--- src/rtl/processor_control_fsm.sv ---
// processor_control_fsm: multi-cycle fetch/decode/execute/writeback controller for the 8-bit processor
module processor_control_fsm #(
  parameter int CNT_W = 16
) (
  input  logic             clock,
  input  logic             reset,
  input  logic             run,
  input  logic             imem_ack,
  input  logic [7:0]       instruction,
  input  logic             alu_zero,
  output logic             imem_req,
  output logic             ir_load,
  output logic [1:0]       imm_sel,
  output logic [1:0]       alu_op,
  output logic             alu_src_imm,
  output logic             reg_we,
  output logic             pc_inc,
  output logic             pc_load,
  output logic             zero_flag,
  output logic             illegal,
  output logic [CNT_W-1:0] retired
);
  typedef enum logic [1:0] {FETCH, DECODE, EXEC, WB} state_t;
  state_t state, state_nxt;
  logic [7:0] ir;
  logic [2:0] in_op, ir_op;
  logic [1:0] d_imm, d_alu;
  logic d_src, is_write, is_br, is_brz, is_rsv, take_br, shadow;
  assign in_op = instruction[7:5];
  assign ir_op = ir[7:5];
  // decode the incoming byte so the datapath selects are valid from the first DECODE cycle
  always_comb begin
    d_imm = (in_op == 3'b011 || in_op == 3'b100) ? 2'b10 :
            (in_op == 3'b101) ? 2'b11 :
            (in_op == 3'b110) ? 2'b01 : 2'b00;
    d_alu = (in_op == 3'b001) ? 2'b01 :
            (in_op == 3'b010 || in_op == 3'b101) ? 2'b10 :
            (in_op == 3'b110) ? 2'b11 : 2'b00;
    d_src = (in_op == 3'b000 || in_op == 3'b001 || in_op == 3'b010 || in_op == 3'b110);
  end
  // classify the latched instruction for the EXEC/WB actions
  always_comb begin
    is_br    = (ir_op == 3'b011);
    is_brz   = (ir_op == 3'b100);
    is_rsv   = (ir_op == 3'b111);
    is_write = !(is_br || is_brz || is_rsv);
    take_br  = is_br || (is_brz && zero_flag);
  end
  // next state and handshake/writeback pulses; pulses are masked during reset so no partial write escapes
  always_comb begin
    state_nxt = state;
    ir_load   = 1'b0;
    reg_we    = 1'b0;
    pc_inc    = 1'b0;
    pc_load   = 1'b0;
    case (state)
      FETCH: begin
        ir_load   = imem_req && run && imem_ack && !reset;
        state_nxt = ir_load ? DECODE : FETCH;
      end
      DECODE: state_nxt = EXEC;
      EXEC:   state_nxt = WB;
      default: begin
        state_nxt = FETCH;
        reg_we    = is_write && !reset;
        pc_load   = take_br && !reset;
        pc_inc    = !take_br && !reset;
      end
    endcase
  end
  // state, IR, decoded selects, zero flag with its EXEC shadow, sticky illegal and retire counter
  always_ff @(posedge clock) begin
    if (reset) begin
      state       <= FETCH;
      imem_req    <= 1'b0;
      ir          <= 8'h00;
      imm_sel     <= 2'b00;
      alu_op      <= 2'b00;
      alu_src_imm <= 1'b0;
      shadow      <= 1'b0;
      zero_flag   <= 1'b0;
      illegal     <= 1'b0;
      retired     <= '0;
    end else begin
      state    <= state_nxt;
      imem_req <= (state_nxt == FETCH) && run;
      if (ir_load) begin
        ir          <= instruction;
        imm_sel     <= d_imm;
        alu_op      <= d_alu;
        alu_src_imm <= d_src;
      end
      if (state == EXEC && is_write) shadow <= alu_zero;
      if (state == WB) begin
        retired <= retired + 1'b1;
        if (is_write) zero_flag <= shadow;
        if (is_rsv) illegal <= 1'b1;
      end
    end
  end
endmodule
--- config.mk ---
export PLATFORM = asap7
export DESIGN_NAME = processor_control_fsm
export DESIGN_NICKNAME = d
export VERILOG_FILES = /design/src/rtl/processor_control_fsm.sv
export SDC_FILE = /design/constraint.sdc
export NUM_CORES = 1
export LEC_CHECK = 0
export ABC_AREA = 1
export BUFFER_PORTS_ARGS = -buffer_cell BUFx2_ASAP7_75t_R
export CORE_MARGIN = 3
export CORE_UTILIZATION = 54
export CORNER = BC
export CTS_BUF_LIST = BUFx16f_ASAP7_75t_R
export CTS_CLUSTER_SIZE = 28
export DETAILED_ROUTE_END_ITERATION = 8
export PLACE_DENSITY = 0.8
export SYNTH_ARGS = -nofsm -noshare
export SYNTH_HDL_FRONTEND = slang
export SYNTH_SLANG_ARGS = --single-unit
--- constraint.sdc ---
# times in ps, capacitances in fF
create_clock -name clock -period 180 [get_ports clock]
set_input_delay 27 -clock clock [delete_from_list [all_inputs] [get_ports clock]]
set_output_delay 27 -clock clock [all_outputs]
set_load 3 [all_outputs]
## Yosys cells after proc, flatten, opt, wreduce, memory -nomap -nowiden

Cells that the tools add are included.

| operators by class | value |
|---|---|
| $add $sub $neg | 1 |
| $mul | 0 |
| divide/modulo/power cells | 0 |
| $lt $le $gt $ge | 0 |
| equality and inequality tests | 12 |
| shift operators | 0 |
| mux-type cells | 12 |
| bitwise gates (word level) | 1 |
| reductions and logical operators | 26 |

Operators by type and width:

| operator | count |
|---|---|
| $add 16x1->16 const B | 1 |
| $eq 3x3->1 const B | 5 |
| $mux 2 | 5 |
| $eq 3x2->1 const B | 3 |
| $logic_and 1x1->1 | 9 |
| $logic_or 1x1->1 | 8 |
| $mux 1 | 6 |
| $pmux 2 s3 | 1 |
| $eq 2x2->1 const B | 2 |
| $logic_not 2->1 | 2 |
| $reduce_and 2->1 | 2 |
| $eq 3x1->1 const B | 1 |
| $logic_not 1->1 | 3 |
| $logic_not 3->1 | 1 |
| $reduce_or 3->1 | 1 |
| $eq 2x1->1 const B | 1 |
| $not 1->1 | 1 |

| word-level totals | value |
|---|---|
| register bits | 35 |
| latch bits | 0 |
| bits in writable memories | 0 |
| memory bits (read-only) | 0 |
| output and inout bits | 28 |
| memories | 0 |

## Depth between registers and ports, before layout

Gate-level depths: netlist of the first run.

| logic depth | value |
|---|---|
| depth in word-level cells | 7 |
| depth in mapped cells | 7 |

## Worst setup path after synthesis of the first run

Ideal clock, no wire load.

| timing path | value |
|---|---|
| kind | reg2reg |
| start | register retired[3] |
| end | register retired[13] |
| arrival | 145.1 ps |
| data required time | 169.7 ps |
| setup slack | 24.6 ps |
| stages on the path, launching flop included | 7 |
| buffers on the path | 0 |
| clock period less this slack | 155.4 ps |
| path through | DFFHQNx1 NOR2x1 NAND2x2 NOR2x2 NAND2x2 OA21x2 NOR2x2 |

| between the ends | value |
|---|---|
| word-level cells in the longest chain between the ends | 1 |

Ends and longest elaborated chain:

| element | line | text |
|---|---|---|
| from (decl) | 21 | `output logic [CNT_W-1:0] retired` |
| from (signal assigned) | 95 | `retired <= retired + 1'b1;` |
| $add 16x1->16 | 95 |  |

Every way passes these cells.
A chain may end at the register's enable or synchronous reset.

## Final worst setup path of the first run

| timing path | value |
|---|---|
| start | register ir[7] |
| end | output pc_load |

| between the ends | value |
|---|---|
| word-level cells in the longest chain between the ends | 5 |
| elaborated cells between the ends (all ways) | 6 |

Ends and longest elaborated chain:

| element | line | text |
|---|---|---|
| from (decl) | 25 | `logic [7:0] ir;` |
| from (signal assigned) | 88 | `ir <= instruction;` |
| $eq 3x3->1 | 44 | `is_brz = (ir_op == 3'b100);` |
| $logic_and 1x1->1 | 47 | `take_br = is_br \|\| (is_brz && zero_flag);` |
| $logic_or 1x1->1 (*) | 47 |  |
| $logic_and 1x1->1 (*) | 66 | `pc_load = take_br && !reset;` |
| $mux 1 (*) | 56 | `case (state)` |
| to (decl) | 18 | `output logic pc_load,` |

Every way passes the cells marked *; elsewhere a longest branch is shown, timed or not.

==> results.txt, run 1 <==
The total count of max-transition violations in the final report is 0. Walking the worst path, the cells encountered are INVx1 > AND3x2 > AO22x2 > AND2x4 > BUFx6f. Setup repair after global routing could not meet its margin everywhere.

The number of standard-cell rows in the floorplan came out at 23. Wire segments on M4 add up to 58 um in the final route. The die width is 12.58 um. The power per cell area is 22320 mW/mm2. The detailed-router iteration count before antenna repair came out at 2. The tightest min-delay check is of the in2reg type. The total wirelength of the detailed-routed design is 473 um. The first-pass GRT wire length came out at 767 um.

The final worst-path setup slack came out at -2.333 ps. The via count of the first global-routing pass is 1630. By startpoint and endpoint, the worst setup path is classified as reg2out. The routed length on M2 is 160 um. The number of antenna cells inserted is 0. The worst setup path is captured at an output pin. The relative max-transition margin is 0.8488. Summing every instance area after synthesis gives 23.39 um2. The synthesized flop and latch total is 30.

For this run, the total global-route usage over all layers was measured as 0.03681. Total power for the finished layout comes to 0.6732 mW. The core outline area came out at 40.58 um2. The total overflow left after global routing is 0. The total negative slack is -2.333 ps. Counting I/O delays and the setup requirement, the final critical path takes 182.3 ps. The synthesized net count came out at 202. The detail-routed net length per standard cell came out at 1.637 um.

After synthesis, the largest family of logic cells by area is simple AND/OR/NAND/NOR gates. The xor/xnor share of the synthesized area came out at 0.006858. The sequential element share of the synthesized area came out at 0.3741. The transition at the pin with the smallest max-transition slack is 48.39 ps. The number of H-tree levels came out at 2. The warning count from the yosys run is 1. The post-synthesis cell type count is 27. The overall die area came out at 158.3 um2. The synthesized instance count came out at 189. The critical path data required time came out at 153 ps. Yosys instantiated no cell more often than INVx1_ASAP7_75t_R. The final count of negative-setup-slack endpoints is 1. After synthesis, the most frequently instantiated cells are INVx1_ASAP7_75t_R, DFFHQNx1_ASAP7_75t_R, NOR2x1_ASAP7_75t_R. The run finished, with violations left. The basic-gate share of the synthesized area counting and, or, nand and nor cells came out at 0.3148. The filler cell count in the final layout came out at 222.

Of the total synthesized cell area, the portion taken by full adders, half adders and majority gates is 0. The final reports fail on negative setup slack. At the end of the flow the core is filled with cells to 0.7434. VDD sags by at most 8.679 mV. The share of synthesized registers carrying an async set or reset is 0. The global placer's final weighted congestion came out at 0.4936. The clock transition at the register clock pins on the worst setup and hold paths after CTS is 7 ps. The total via count after detailed routing came out at 1695.

CTS saw 30 sinks. The worst clock skew is 1.541 ps. The number of clock buffers added by TritonCTS is 5. The DRC marker count from the first detailed-route iteration came out at 19. The number of I/O pins is 41. The share of synthesized area in the top cell type comes to 0.3741. In the routed design, unresolved DRC markers number 0. The TritonCTS clock tree is done. Summed over all instances, the cell type with the most area after synthesis is DFFHQNx1_ASAP7_75t_R.

Counting along the longest clock path gives a buffer depth of 2. The biggest cell delay along the critical path came out at 40 ps. The starting density of the core came out at 0.5764. The average instance in the mapped netlist occupies 0.1237 um2.

The number of vias per cell after detailed routing came out at 5.865. The final count of hold timing violations came out at 0. The cell depth of the worst flop-to-flop path came out at 8.

The achievable clock frequency came out at 5484 MHz. The y dimension of the die is 12.58 um. The register-to-register setup slack came out at 8 ps. Ranked by total cell area, the synthesized netlist is headed by DFFHQNx1_ASAP7_75t_R, NOR2x1_ASAP7_75t_R, NAND2x1_ASAP7_75t_R.

After detailed routing, the M3 layer carries 232 um of wire. The half-perimeter wire length after placement came out at 359.9 um. The portion of the clock cycle consumed by the worst path in the final layout is 1.013. The compound-gate portion of the synthesized area was 0.2070. The number of input and output port buffers inserted came out at 35. The number of stages on the worst hold path came out at 3. CTS placed an instance of BUFx16f_ASAP7_75t_R at the clock tree root. The total of max-cap violations is 0. The maximum number of pins on one net before global-route repair came out at 17. The number of instances in the placed design came out at 273. The area taken by flip-flops and latches is 8.748 um2.

The leakage power is 20.09 nW. The clock latency on the worst-skew pair is 31 ps. The main flop type after synthesis is DFFHQNx1_ASAP7_75t_R. The data arrival time of the worst path is 155 ps. For this run, the post-layout net count is 255. The fraction of layout cells with a size suffix above 1 came out at 0.3827.

The number of antenna-violating nets in the routed design came out at 0. The area of combinational cells with multiple inputs is 12.51 um2. The final instance count without filler cells is 289. STA classifies the critical path startpoint as a flip-flop. The highest-delay cell along the critical path is DFFHQNx1_ASAP7_75t_R.

Of all nets on the critical path, the largest fanout is 3. The area growth from synthesis to layout is 28.99%.
path summary, 6_finish.rpt:
kind | start | endpoint
worst min-delay path | instruction[7] | ir[7]
worst max register to register | state[0] | retired[13]
worst max-delay path | ir[7] | pc_load
worst min register to register | alu_src_imm | alu_src_imm
cell type report:
class,instances,share of cell area
clock inverters,3,0.005317
clock buffers,5,0.05317
flip-flops and latches,30,0.2900
repair buffers,51,0.1382
multi-input cells,118,0.4147
inverters,36,0.05413
well taps,46,0.04447
registers in the layout (all words and copies together) (netlist names):
signal	flops
zero_flag	1
state	2
ir	3
imm_sel	2
imem_req	1
alu_op	2
illegal	1
alu_src_imm	1
retired	16
shadow	1
layer usage:
layer  up-vias  GRT usage
M1         697          -
M2         885    0.06486
M3          82    0.07456
M4          29    0.02746
M5           2    0.01296
M6           0          0
M7           -          0
what timing repair did:
action	CTS	global route
endpoints found under the setup margin	4	3
hold buffers	0	0
setup buffers	6	2
pin swaps	3	4
resized for setup	8	3
layout by cell type, fill, tap and decap left out, drive strengths merged:
cell	count
AND2	8
AOI21	12
INV	39
NOR3	1
OAI21	6
NAND2	22
AO22	1
AND3	6
NOR2	27
DFFHQN	30
NAND3	3
OA211	1
AOI211	1
AO21	16
XNOR2	1
OR4	2
OA21	9
BUF	56
AND4	2
stage by stage:
stage	area, um2	hold slack (ps)	worst slack, ps
2_1_floorplan	23.39	29.82	24.61
3_3_place_gp	27.34	45.13	14.63
3_5_place_dp	27.34	45.56	14.65
4_1_cts	29.86	15.13	-4.712
5_1_grt	30.17	15.11	-6.477
6_report	30.17	15.33	-2.333
cells by family (layout without fill, tap and decap cells):
family	after synthesis	in the layout
simple gates	71	71
compound gates	46	46
buf+inv	41	95
flops	30	30
xor+xnor	1	1
power breakdown:
part,total [mW],leakage [nW],internal [mW],switching [mW]
logic,0.0419,13.4,0.0165,0.0254
registers,0.259,4.94,0.258,0.00155
clock network,0.372,1.71,0.257,0.116
total,0.673,20.1,0.531,0.142
critical path: cells and delay by family, from the launching register on:
kind	cells	cell delay (ps)
buffers and inverters	2	24
AOI/OAI and AO/OA	1	19
and+or+nand+nor	2	39
DFF	1	40
Power figures use the tool's default switching activity.
==> run 2, diff against run 1 <==
- ABC_AREA: 1 -> 0
- CAP_MARGIN: unset -> 20
- CORE_UTILIZATION: 54 -> 53
==> results.txt, run 2 <==
The flow ran to the end, but the final reports show violations. The final reports fail on negative setup slack. The register with the most flip-flops in the final layout is retired. Setup repair after global routing could not meet its margin everywhere.

By count the netlist is led by INVx1_ASAP7_75t_R, DFFHQNx1_ASAP7_75t_R, AND3x1_ASAP7_75t_R. The relative max-transition margin is 0.8583 (+0.009523). The post-synthesis instance area is 21.29 um2 (-9.0%).

The number of antenna cells inserted came out at 0 (unchanged). The total wirelength of the detailed-routed design is 506 um (+7.0%). The share of the synthesized area in the top cell type is 0.4110 (+0.03689). By instance count, the leading cell after synthesis is INVx1_ASAP7_75t_R.

The final worst-path setup slack came out at -13.17 ps (-10.84 ps). The total count of max-transition violations in the final report came out at 0 (unchanged). The maximum ir drop on the vdd rail is 9.695 mV (+12%).

The maximum number of buffers from clock root to sink is 2 (unchanged). The worst hold path belongs to the class in2reg. The largest registers in the layout are retired: 16 flops, ir: 3 flops. The post-place instance area was 25.81 um2 (-5.6%).

The area of combinational cells with multiple inputs came out at 10.45 um2 (-16%). The portion of the clock cycle consumed by the worst path in the final layout is 1.073 (+0.06022). The global placer's final weighted congestion came out at 0.4885 (-1.0%).

The y dimension of the die was 12.34 um (-1.9%). The post-synthesis cell type count is 30 (+11%). The number of buffers inserted by hold repair at cts came out at 0 (unchanged). The filler cell count in the final layout is 160 (-28%). The DRC marker count from the first detailed-route iteration came out at 46 (+27). The library cell used most frequently in the layout, excluding fill and tap cells, is INVx1_ASAP7_75t_R. The total number of nets in the final design is 251 (-1.6%). The power per cell area was 22830 mW/mm2 (+2.3%). The warning count from the yosys run came to 1 (unchanged). The register-to-register setup slack is -3 ps (-10 ps).

The total via count after detailed routing is 1684 (-0.65%). The number of H-tree levels is 2 (unchanged). The clock transition at the register clock pins on the worst setup and hold paths after CTS was 7 ps (about the same). The number of stages on the worst hold path is 2 (-1).

The area of all placed cells without fillers was 29.71 um2 (-1.5%). The achievable clock frequency came out at 5177 MHz (-5.6%). The half-perimeter wire length after placement is 367.5 um (+2.1%). The area taken by flip-flops and latches is 8.777 um2 (+0.33%). The CTS sink count came out at 30 (unchanged). The number of flip-flops under the largest register name is 16 (unchanged). The detail-routed net length per standard cell came out at 1.788 um (+9.2%). The final critical delay including setup and external delays is 193.2 ps (+10.84 ps). The maximum fanout along the worst path came out at 3 (unchanged). The synthesized area per cell came out at 0.1238 um2 (about the same). The leading area contributor after synthesis is DFFHQNx1_ASAP7_75t_R. The number of buffers inserted during clock tree synthesis came out at 5 (unchanged). In this run the worst setup path begins at state[0]. The sequential element share of the synthesized area came out at 0.4110 (+0.03689). The leakage power was 22.68 nW (+13%).

STA classifies the critical path endpoint as an output pin. The core outline area came out at 37.21 um2 (-8.3%). The number of standard-cell rows in the floorplan is 22 (-4.3%). The critical path ends at pc_inc. The total of max-cap violations was 0 (unchanged). The synthesized net count is 185 (-8.4%). In this run the clock root is driven by a BUFx16f_ASAP7_75t_R. The transition at the pin with the smallest max-transition slack came out at 45.34 ps (-3.047 ps). The via count of the first global-routing pass was 1543 (-5.3%). The relative area change from synthesis to final layout came out at 39.59%. The cell depth of the worst flop-to-flop path came out at 5 (-3).

The critical path data required time came out at 153 ps (about the same). The fraction of layout cells with a size suffix above 1 came out at 0.4770 (+0.09427). Yosys attributes the largest share of cell area to DFFHQNx1_ASAP7_75t_R, INVx1_ASAP7_75t_R, AND3x1_ASAP7_75t_R. The number of input and output port buffers inserted came out at 35 (unchanged).

The final standard cell utilization of the core is 0.7986 (+0.05515). The share of synthesized registers carrying an async set or reset came out at 0 (unchanged). The worst setup slack after placement is -3.553 ps (-18.20 ps).

For this run, the leading register cell type out of synthesis is DFFHQNx1_ASAP7_75t_R. The starting density of the core came out at 0.5721 (-0.004242). The final count of negative-setup-slack endpoints came out at 8 (+7).

The clock latency on the worst-skew pair came out at 32 ps (about the same). The synthesized instance count is 172 (-9.0%). The worst clock skew came to 2.451 ps (+0.9100 ps). The total negative slack came out at -45.37 ps (-43.04 ps). The top cell types in the final layout, fill and taps aside, are INVx1_ASAP7_75t_R, BUFx2_ASAP7_75t_R, DFFHQNx1_ASAP7_75t_R. The first-pass GRT wire length is 743 um (-3.1%).

The final count of hold timing violations came out at 0 (unchanged). The number of I/O pins came out at 41 (unchanged). The class of the most critical setup path is reg2out.

The overall die area came to 152.2 um2 (-3.8%). TritonCTS built the clock tree. The number of antenna-violating nets in the routed design came out at 0 (unchanged). The worst hold path begins at run. The detailed-router iteration count before antenna repair came out at 3 (+1). The die width came out at 12.34 um (-1.9%). The startpoint identified for the worst register-to-register timing path is state[1].

The post-detailed-route DRC marker count is 0 (unchanged). The number of vias per cell after detailed routing is 5.951 (+1.5%). The all-layer global routing usage is 0.03877 (+0.001969).

The sort of element at the start of the critical path is a flip-flop. The total grt overflow was 0 (unchanged). The worst flop-to-flop path endpoint is retired[13]. The maximum number of pins on one net before global-route repair came out at 14 (-3). The data arrival time of the worst path came out at 166 ps (+11 ps). The synthesized flop and latch total is 30 (unchanged).
## run 2: cell types whose count changed in the layout (fill, tap and decap cells not counted), moves of 5 or more
cell / before / now
AOI21x1_ASAP7_75t_R: 12 / 4
OA211x2_ASAP7_75t_R: 1 / 9
AO21x1_ASAP7_75t_R: 16 / 3
OR5x1_ASAP7_75t_R: 0 / 6
AND3x1_ASAP7_75t_R: 5 / 12
BUFx3_ASAP7_75t_R: 16 / 27
NOR2x1_ASAP7_75t_R: 22 / 6
OA21x2_ASAP7_75t_R: 9 / 4
OR3x1_ASAP7_75t_R: 0 / 8
NAND2x1_ASAP7_75t_R: 18 / 10
## run 2: power by group
| group | internal, mW | switching, mW | total (mW) | leakage [nW] |
|---|---|---|---|---|
| sequential | 0.259 | 0.00200 | 0.261 | 5.03 |
| combinational | 0.0208 | 0.0208 | 0.0417 | 15.9 |
| clock | 0.257 | 0.118 | 0.375 | 1.73 |
## run 2: layer usage
layer,routed length [um],track usage
M2,175,0.07149
M3,242,0.07408
M4,64,0.03076
M5,23,0.01417
M6,0,0
M7,0,0
## run 2: final cells by class
cell class / instances / share of cell area
Timing Repair Buffer: 66 / 0.1923
Multi-Input combinational cell: 97 / 0.3518
Inverter: 38 / 0.05741
Clock inverter: 3 / 0.005888
Tap cell: 44 / 0.04318
Sequential cell: 30 / 0.2954
Clock buffer: 5 / 0.05397
## run 2: repair_timing
item / 4_1_cts / 5_1_grt
pin swaps: 3 / 10
endpoints found under the hold margin: 0 / 0
setup buffers: 6 / 11
endpoints found under the setup margin: 7 / 16
resized for setup: 10 / 13
## run 2: worst max-delay path, cell delays in order, from the launching register on
cell and delay, ps:
DFFHQNx1_ASAP7_75t_R 37, BUFx3_ASAP7_75t_R 18, BUFx6f_ASAP7_75t_R 13, OR3x1_ASAP7_75t_R 21, AO221x1_ASAP7_75t_R 23, INVx1_ASAP7_75t_R 7, BUFx3_ASAP7_75t_R 14
## run 2: how the worst min path moves through the flow
| stage | endpoint | slack (ps) |
|---|---|---|
| global route | imem_req | 7 |
| detailed placement | illegal | 38 |
| CTS | imem_req | 8 |
| floorplan | imem_req | 27 |
| global placement | illegal | 36 |
| finish | imem_req | 8 |
## run 2: stage by stage
stage,cells,power [mW],hold slack (ps)
after floorplan,172,0.2902,26.55
after global placement,259,0.3011,36.46
after detailed placement,259,0.3016,37.75
after CTS,273,0.6769,7.922
after global routing,283,0.6923,7.291
final,283,0.6783,8.193
## run 2: kinds of logic after synthesis
family | count (synthesis) | share of synthesized area
xor gates and xnor gates | 6 | 0.04726
and+or+nand+nor | 65 | 0.2890
buffers and inverters | 45 | 0.1110
DFF | 30 | 0.4110
AOI/OAI and AO/OA | 26 | 0.1418
